<file path="src/rtl/vector_sequencer.sv">
// vector_sequencer: replays stored control words into an external datapath and
// checks the sampled result against stored expectations. Supports single-pass,
// free-running loop and single-step operation with saturating error tracking.
module vector_sequencer #(
  parameter  int CW    = 27,
  parameter  int OW    = 8,
  parameter  int DEPTH = 41,
  parameter  int LAT   = 1,
  parameter  int EW    = 6,
  localparam int AW    = $clog2(DEPTH)
) (
  input  logic          i_clk,
  input  logic          i_rst,       // asynchronous, active-low
  input  logic          i_ld_en,
  input  logic [AW-1:0] i_ld_addr,
  input  logic [CW-1:0] i_ld_ctrl,
  input  logic [OW-1:0] i_ld_exp,
  input  logic          i_ld_chk,
  input  logic [1:0]    i_mode,
  input  logic [AW:0]   i_len,
  input  logic          i_start,
  input  logic          i_step,
  input  logic          i_abort,
  input  logic [OW-1:0] i_obs,
  output logic [CW-1:0] o_ctrl_out,
  output logic [AW-1:0] o_vec_idx,
  output logic          o_busy,
  output logic          o_done,
  output logic          o_err_flag,
  output logic [EW-1:0] o_err_cnt,
  output logic [AW-1:0] o_first_err
);

  localparam logic [1:0] S_IDLE      = 2'd0;
  localparam logic [1:0] S_APPLY     = 2'd1;
  localparam logic [1:0] S_WAIT_STEP = 2'd2;
  localparam logic [1:0] S_DONE      = 2'd3;

  // Mode 2'b11 is reserved and falls through to single-pass behaviour.
  localparam logic [1:0] MODE_LOOP = 2'b01;
  localparam logic [1:0] MODE_STEP = 2'b10;

  localparam logic [AW:0] DEPTH_L     = (AW+1)'(DEPTH);
  localparam logic [AW:0] LEN_ONE     = (AW+1)'(1);
  localparam logic [3:0]  SETTLE_LAST = 4'(LAT - 1);

  // Vector storage
  logic [CW-1:0] r_ctrl_mem [DEPTH];
  logic [OW-1:0] r_exp_mem  [DEPTH];
  logic          r_chk_mem  [DEPTH];

  // Sequencer state
  logic [1:0]    r_state;
  logic [1:0]    r_mode;
  logic [AW:0]   r_len;
  logic [3:0]    r_settle;
  logic [CW-1:0] r_ctrl;
  logic [AW-1:0] r_vec_idx;
  logic          r_done;

  // Error state
  logic          r_err_flag;
  logic [EW-1:0] r_err_cnt;
  logic [AW-1:0] r_first_err;

  logic          w_idle_like;
  logic          w_ld_ok;
  logic          w_start_ok;
  logic [AW:0]   w_len_clamped;
  logic          w_settled;
  logic          w_compare;
  logic          w_mismatch;
  logic          w_last;
  logic [AW-1:0] w_next_idx;

  assign w_idle_like   = (r_state == S_IDLE) || (r_state == S_DONE);
  assign w_ld_ok       = i_ld_en && w_idle_like && ({1'b0, i_ld_addr} < DEPTH_L);
  assign w_start_ok    = i_start && w_idle_like;
  assign w_len_clamped = (i_len > DEPTH_L) ? DEPTH_L : i_len;
  assign w_settled     = (r_settle == SETTLE_LAST);
  assign w_compare     = (r_state == S_APPLY) && w_settled;
  assign w_mismatch    = r_chk_mem[r_vec_idx] && (i_obs != r_exp_mem[r_vec_idx]);
  assign w_last        = ({1'b0, r_vec_idx} == (r_len - LEN_ONE));
  assign w_next_idx    = r_vec_idx + AW'(1);

  // Vector memory write port; loads are accepted only while no run is active.
  // NOTE: the vector memory has no reset branch -- its contents must survive
  // reset, and leaving it out keeps it mappable onto plain RAM.
  always_ff @(posedge i_clk) begin
    if (w_ld_ok) begin
      r_ctrl_mem[i_ld_addr] <= i_ld_ctrl;
      r_exp_mem[i_ld_addr]  <= i_ld_exp;
      r_chk_mem[i_ld_addr]  <= i_ld_chk;
    end
  end

  // Sequencer FSM: run start/abort, settle timing, vector advance and ctrl word.
  always_ff @(posedge i_clk or negedge i_rst) begin
    if (!i_rst) begin
      r_state   <= S_IDLE;
      r_mode    <= '0;
      r_len     <= '0;
      r_settle  <= '0;
      r_ctrl    <= '0;
      r_vec_idx <= '0;
      r_done    <= 1'b0;
    end else begin
      // NOTE: all state here uses non-blocking assignment so every branch
      // reads the pre-edge values, exactly like the flops being described.
      case (r_state)
        S_IDLE, S_DONE: begin
          if (i_start) begin
            r_mode    <= i_mode;
            r_len     <= w_len_clamped;
            r_vec_idx <= '0;
            r_settle  <= '0;
            if (i_len == '0) begin
              r_state <= S_DONE;
              r_done  <= 1'b1;
              r_ctrl  <= '0;
            end else begin
              r_state <= S_APPLY;
              r_done  <= 1'b0;
              r_ctrl  <= r_ctrl_mem[0];
            end
          end
        end

        S_APPLY: begin
          if (!w_settled) begin
            r_settle <= r_settle + 4'd1;
          end
          // Abort outranks the advance; the error block still sees the compare.
          if (i_abort) begin
            r_state <= S_IDLE;
            r_ctrl  <= '0;
            r_done  <= 1'b0;
          end else if (w_settled) begin
            if (r_mode == MODE_STEP) begin
              r_state <= S_WAIT_STEP;
            end else if (!w_last) begin
              r_vec_idx <= w_next_idx;
              r_settle  <= '0;
              r_ctrl    <= r_ctrl_mem[w_next_idx];
            end else if (r_mode == MODE_LOOP) begin
              r_vec_idx <= '0;
              r_settle  <= '0;
              r_ctrl    <= r_ctrl_mem[0];
            end else begin
              r_state <= S_DONE;
              r_done  <= 1'b1;
              r_ctrl  <= '0;
            end
          end
        end

        S_WAIT_STEP: begin
          if (i_abort) begin
            r_state <= S_IDLE;
            r_ctrl  <= '0;
            r_done  <= 1'b0;
          end else if (i_step) begin
            if (!w_last) begin
              r_state   <= S_APPLY;
              r_vec_idx <= w_next_idx;
              r_settle  <= '0;
              r_ctrl    <= r_ctrl_mem[w_next_idx];
            end else begin
              r_state <= S_DONE;
              r_done  <= 1'b1;
              r_ctrl  <= '0;
            end
          end
        end

        default: r_state <= S_IDLE;
      endcase
    end
  end

  // Error tracking: cleared by an accepted start, updated on every compare edge.
  always_ff @(posedge i_clk or negedge i_rst) begin
    if (!i_rst) begin
      r_err_flag  <= 1'b0;
      r_err_cnt   <= '0;
      r_first_err <= '0;
    end else if (w_start_ok) begin
      r_err_flag  <= 1'b0;
      r_err_cnt   <= '0;
      r_first_err <= '0;
    end else if (w_compare && w_mismatch) begin
      r_err_flag <= 1'b1;
      if (!r_err_flag) begin
        r_first_err <= r_vec_idx;
      end
      if (r_err_cnt != '1) begin
        r_err_cnt <= r_err_cnt + EW'(1);
      end
    end
  end

  assign o_ctrl_out  = r_ctrl;
  assign o_vec_idx   = r_vec_idx;
  assign o_busy      = (r_state == S_APPLY) || (r_state == S_WAIT_STEP);
  assign o_done      = r_done;
  assign o_err_flag  = r_err_flag;
  assign o_err_cnt   = r_err_cnt;
  assign o_first_err = r_first_err;

endmodule

</file>
<file path="config.mk">
export PLATFORM = asap7
export DESIGN_NAME = vector_sequencer
export DESIGN_NICKNAME = d
export VERILOG_FILES = /design/src/rtl/vector_sequencer.sv
export SDC_FILE = /design/constraint.sdc
export NUM_CORES = 2
export LEC_CHECK = 0
export BUFFER_PORTS_ARGS = -buffer_cell BUFx4_ASAP7_75t_R
export CORE_ASPECT_RATIO = 0.9
export CORE_MARGIN = 1.2
export CORE_UTILIZATION = 50
export CORNER = BC
export DETAILED_ROUTE_END_ITERATION = 8
export PLACE_DENSITY = 0.71
export SYNTH_ARGS = -nofsm -noshare
export SYNTH_HDL_FRONTEND = slang
export SYNTH_SLANG_ARGS = --single-unit
</file>
<file path="constraint.sdc">
# times in ps, capacitances in fF
create_clock -name i_clk -period 320 [get_ports i_clk]
set_input_delay 16 -clock i_clk [delete_from_list [all_inputs] [get_ports i_clk]]
set_output_delay 16 -clock i_clk [all_outputs]
set_load 0.5 [all_outputs]
</file>
* Word level (Yosys, flattened, before mapping)
Memories as Yosys holds them, arrays and structs flattened.
Index checks and enable logic that the tools add are counted.
** Storage, ports and cells
- Register bits :: 62
- Bits in writable memories :: 1476
- Output and inout port bits :: 48
- Word-level logic and storage cells :: 131
- Memories kept :: 3
** Operators by class
- Add/sub/neg operators :: 4
- Magnitude comparators :: 2
- Equal/unequal tests :: 25
- Muxes and demuxes :: 65
- Reduce and logical (&&, ||, !) cells :: 22
** Memory list
- r_ctrl_mem :: words 41, bits a word 27, read ports 2, clocked after memory_dff 0, write ports 1, RTL line 48 : logic [CW-1:0] r_ctrl_mem [DEPTH];
- r_exp_mem :: words 41, bits a word 8, read ports 1, clocked after memory_dff 0, write ports 1, RTL line 49 : logic [OW-1:0] r_exp_mem [DEPTH];
- r_chk_mem :: words 41, bits a word 1, read ports 1, clocked after memory_dff 0, write ports 1, RTL line 50 : logic r_chk_mem [DEPTH];
** Operators by type and width (count)
- 27-bit two-way mux :: 10
- 6-bit two-way mux :: 15
- 27-bit case mux with 3 select lines :: 1
- 4-bit two-way mux :: 10
- 3-bit inequality test, second input constant :: 7
- 2-bit two-way mux :: 10
- 6-bit case mux with 3 select lines :: 1
- 1-bit two-way mux :: 14
- 2-bit inequality test, second input constant :: 7
- 6-bit by 1-bit adder with 6-bit output, second input constant :: 2
- 4-bit case mux with 3 select lines :: 1
- 4-bit inequality test, second input constant :: 2
- 8-bit inequality test :: 1
- 4-bit AND reduction :: 2
- 8-bit AND reduction :: 1
- 6-bit by 7-bit == test with 1-bit output :: 1
- 7-bit by 6-bit > comparator with 1-bit output, second input constant :: 1
- 7-bit logical NOT :: 1
- 7-bit two-way mux :: 1
- 7-bit AND reduction :: 1
- 7-bit by 1-bit subtractor with 7-bit output, second input constant :: 1
- 2-bit == test, second input constant :: 3
- 1-bit logical AND :: 6
- 6-bit < comparator, second input constant :: 1
- 13 further kinds :: 18

* Longest topological paths before layout
- Word-level depth :: 8
- Depth in mapped cells :: 16
- Depth with buffers taken out :: 10

* Least setup slack after synthesis
OpenSTA, ideal clock, no wires.
- Path kind :: register -> register
- Start point :: register r_vec_idx[1] (netlist: o_vec_idx[1])
- End point :: register r_ctrl[12] (netlist: o_ctrl_out[12])
- Library setup time :: 14.7 ps
- Arrival time :: 327.9 ps
- Data required time :: 305.3 ps
- Setup slack :: -22.5 ps
- Stages on the path, launching flop included :: 17
- Clock period less this slack :: 342.5 ps
- Cell sequence :: DFFASRHQNx1 BUFx6f BUFx6f BUFx3 BUFx2 BUFx2 BUFx2 BUFx2 AND2x2 AO21x1 OA22x2 AO21x1 OAI21x1 AO21x1 AO21x1 AO221x1 OA21x2
** On the way
- Longest elaborated chain between the ends :: 7
** RTL lines
- from (decl) :: RTL line 58 : logic [AW-1:0] r_vec_idx;
- from (signal assigned) :: RTL line 142 : r_vec_idx <= w_next_idx;
- from (signal assigned) :: RTL line 165 : r_vec_idx <= w_next_idx;
- 6-bit by 1-bit adder with 6-bit output :: RTL line 84 : assign w_next_idx = r_vec_idx + AW'(1);
- memory 41 x 27 bit
- 27-bit two-way mux :: RTL line 141 : end else if (!w_last) begin
- 27-bit two-way mux :: RTL line 139 : if (r_mode == MODE_STEP) begin
- 27-bit two-way mux :: RTL line 138 : end else if (w_settled) begin
- 27-bit two-way mux :: RTL line 134 : if (i_abort) begin
- 27-bit case mux with 3 select lines * :: RTL line 110 : case (r_state)
- to (signal assigned) :: RTL line 124 : r_ctrl <= r_ctrl_mem[0];
- to (signal assigned) :: RTL line 144 : r_ctrl <= r_ctrl_mem[w_next_idx];
- to (signal assigned) :: RTL line 148 : r_ctrl <= r_ctrl_mem[0];
- to (decl) :: RTL line 57 : logic [CW-1:0] r_ctrl;
Every way passes the cells marked *; elsewhere a longest branch is shown, timed or not. The select of a mux whose other input is x is not followed.
A chain may end at the register's enable or synchronous reset.

* Worst setup path in the final report
- Start point :: register r_vec_idx[0] (netlist: o_vec_idx[0])
- End point :: register r_first_err[5] (netlist: o_first_err[5])
** On the way
- Longest elaborated chain between the ends :: 6
** RTL lines
- memory 41 x 8 bit
- 8-bit inequality test :: RTL line 82 : assign w_mismatch = r_chk_mem[r_vec_idx] && (i_obs != r_exp_mem[r_vec_idx]);
- 1-bit logical AND * :: RTL line 82
- 1-bit logical AND * :: RTL line 191 : end else if (w_compare && w_mismatch) begin
- 2-bit nonzero test (no line) *
- 2-bit AND reduction (no line) *
- to (signal assigned) :: RTL line 194 : r_first_err <= r_vec_idx;
- to (decl) :: RTL line 64 : logic [AW-1:0] r_first_err;
Every way passes the cells marked *; elsewhere a longest branch is shown, timed or not.

==> out/results.ini <==
[floorplan]
die_h_um = 45.8
die_area_um2 = 2320
coreArea_um2 = 2080
start_util = 0.504
io_pins = 113
die_x_um = 50.7
std_cell_rows = 160

[logic_synthesis]
netlist_instances = 8371
ys_types = 45
synth_comb_area_leader = compound AO/OA/AOI/OAI gates
synth_simple_gate_area_frac = 0.240
synthAdderAreaFrac = 0.000250
synth_ff_type = DFFHQNx1
async_flop_share = 0.0397
netlist_area_um2 = 1050
ys_warn_count = 1
synth_compound_area_frac = 0.241
syn_area_per_cell_um2 = 0.125
synth_xor_area_frac = 0.00291
ys_ff_latch = 1537
seq_area_frac_synth = 0.433

[sta]
worst_pin_slew_ps = 196
layout_setup_ws_ps = -60.4
fin_worst_skew_ps = 11.9
drv_slew = 0
setup_viol = 48
min_period_over_period = 1.19
hold_slack_ps = 13.0
fmax_mhz = 2630
hold_violations = 0
min_period_ps = 380
slew_headroom = 0.389
rsz0062_at_grt = yes

[routing]
firstDrtPassIters = 8
drt_iter0_drc = 1999
wl_per_cell_um = 2.90
detail-route-antenna-nets = 0
drc = 0
wl_um = 26000
viasPerCell = 8.30
vias = 74300

[grt]
grt_pass1_vias = 64300
grt.total_usage = 0.129
grt_max_degree = 75
globalRouteOverflowTotal = 0
grt_pass1_wl_um = 37900

[critical_path]
r2r_cells = 13
critPathCaptureType = register
slowest_stage = DFFASRHQNx1
crit_cells = 13
required_ps = 383
path_max_fanout = 15
max_stage_delay_ps = 48
start_kind = register
cp_top_family = compound AO/OA/AOI/OAI gates
cp_num_buf_inv = 4
path_cells = BUFx6f -> INVx6 -> BUFx4f -> OA211x2 -> OA33x2 -> AO21x1 -> OA22x2 -> OR3x1 -> AO211x2 -> OR5x1 -> BUFx6f -> NAND2x2 -> OA211x2
crit_arrival_ps = 443
critical_path_class = reg -> reg

[clocking]
root_buffer = BUFx16f
clock_tree.buffer_depth = 3
htreeDepth = 3
cts.reportedPaths.clkPinSlew_ps = 21
cts_tree = done
clock-sinks = 1537
clk_latency_ps = 85
numCtsBuffers = 79

[placed_design]
dp.cells = 8631
portBuffers = 112
dpl.hpwl_um = 17200
place_area_um2 = 1070
place_congestion = 0.605

[finish]
n_antenna_cell = 0
final-seq-area_um2 = 454
areaGrowthSynthToFinish_pct = 7.75
final_nets = 8559
drive_above_1_share = 0.231
fillers = 9945
post-route-cell-area_um2 = 1130
fin_util = 0.543
fin_cells = 8958
multi_input_area_um2 = 508

[min_path]
holdPathStages = 4
min_path_type = in -> reg

[run_status]
status = complete, but fails checks
violations = setup timing

[run]
cap_viol_max_count = 0

[power_and_ir_drop]
p_per_area_nw_per_um2 = 28200
irDropWorstVdd_uv = 12900
leakage_nw = 750

[timing repair]
action                                  CTS  global route
hold buffers                            173             0
endpoints found under the hold margin  1572             0
setup endpoints to repair                45            50
setup buffers                             2             6
pin swaps                                 4             4
cloned                                    0             2
[area by class of cell]
type                    count  area share
well taps                 401      0.0104
clock inverters            19     0.00258
clock buffers             125      0.0367
tie cells                  61     0.00236
multi-input cells        5396       0.450
inverters                 631      0.0246
flip-flops and latches   1537       0.402
repair buffers            788      0.0718
[where the power goes]
group          switching, mW  internal [mW]  leakage (nW)
logic                   5.31           7.13           505
clock network           2.66           3.86          43.8
registers               1.69           11.2           202
[path summary, 6_finish.rpt]
| kind | start | to | slack (ps) |
|---|---|---|---|
| min reg2reg | o_ctrl_out[25] | o_ctrl_out[25] | 40 |
| max reg2reg | o_vec_idx[0] | o_first_err[5] | -60 |
| min | i_ld_ctrl[4] | r_ctrl_mem[21][4] | 13 |
| min in group asynchronous | i_rst | o_ctrl_out[1] | 18 |
| max | o_vec_idx[0] | o_first_err[5] | -60 |
| max in group asynchronous | i_rst | o_ctrl_out[4] | 229 |
[routing by layer]
metal	routed length (µm)	global-route usage
M2	9900	0.326
M5	542	0.0178
M3	12100	0.256
M6	7	0
M4	3450	0.0309
M7	0	0
[cell families after synthesis]
kind of cell             Yosys count
AO/OA/AOI/OAI                   2522
XOR/XNOR                          19
adder cells (fa/ha/maj)            2
buffers and inverters           1437
flip-flops                      1537
other                              1
AND/OR/NAND/NOR                 2853
[registers in the layout, summed over array words and instances, names as in the netlist]
signal	count
o_ctrl_out	27
o_done	1
o_err_cnt	6
o_err_flag	1
o_first_err	6
o_vec_idx	6
r_chk_mem	41
r_ctrl_mem	1107
r_exp_mem	328
r_len	6
r_mode	2
r_settle	4
r_state	2
[cell usage after synthesis, types with 3 or more instances]
library cell | n | share of area
OAI22x1 | 13 | 0.0018
AO32x1 | 6 | 0.00067
OR2x2 | 69 | 0.0058
DFFASRHQNx1 | 61 | 0.022
AOI21x1 | 20 | 0.0022
BUFx6f | 3 | 0.00042
AO21x1 | 1591 | 0.13
AO31x2 | 16 | 0.0036
AND2x2 | 176 | 0.015
OAI21x1 | 68 | 0.0076
XNOR2x2 | 14 | 0.0021
AND4x1 | 24 | 0.0023
OA21x2 | 117 | 0.011
AOI211x1 | 6 | 0.0010
OA31x2 | 4 | 0.00083
BUFx3 | 11 | 0.00092
NAND3x1 | 5 | 0.00077
AO222x2 | 4 | 0.00067
DFFHQNx1 | 1476 | 0.41
INVx1 | 630 | 0.026
OR3x1 | 330 | 0.028
OR5x1 | 3 | 0.00033
BUFx4f | 4 | 0.00045
NOR2x1 | 1440 | 0.12
OA22x2 | 20 | 0.0028
AOI221x1 | 4 | 0.00078
OA33x2 | 7 | 0.00097
OA211x2 | 575 | 0.064
NAND2x1 | 587 | 0.049
AO22x1 | 8 | 0.0010
XOR2x2 | 5 | 0.00077
AOI22x1 | 3 | 0.00042
NOR3x1 | 3 | 0.00046
BUFx2 | 788 | 0.055
AND3x1 | 188 | 0.016
AO221x1 | 53 | 0.0074
OR4x1 | 24 | 0.0023
OA221x2 | 3 | 0.00067
[through the flow]
stage               setup WS, ps  power [mW]  TNS (ps)
finish                     -60.4        31.8     -2052
global route               -67.7        32.6     -2367
CTS                        -43.5        31.7     -1213
detailed placement         -41.2        25.2     -1160
global placement           -39.9        25.1     -1158
floorplan                  -10.9        23.3      -190
[worst min-delay path: stages]
cell,delay (ps)
BUFx2,11
BUFx4,17
BUFx2,33
OA21x2,29
[layout by cell type (no fill, tap or decap), drive strengths merged, types with 4 or more instances in the layout]
cell	count
AND2	176
AND3	188
AND4	24
AO21	1591
AO22	8
AO221	53
AO222	4
AO31	16
AO32	6
AOI21	20
AOI211	6
AOI221	4
BUF	913
CKINVDC	4
DFFASRHQN	61
DFFHQN	1476
INV	646
NAND2	589
NAND3	5
NOR2	1440
OA21	117
OA211	575
OA22	20
OA31	4
OA33	7
OAI21	68
OAI22	13
OR2	69
OR3	330
OR4	24
TIEHI	61
XNOR2	14
XOR2	5
Power figures use the tool's default switching activity.
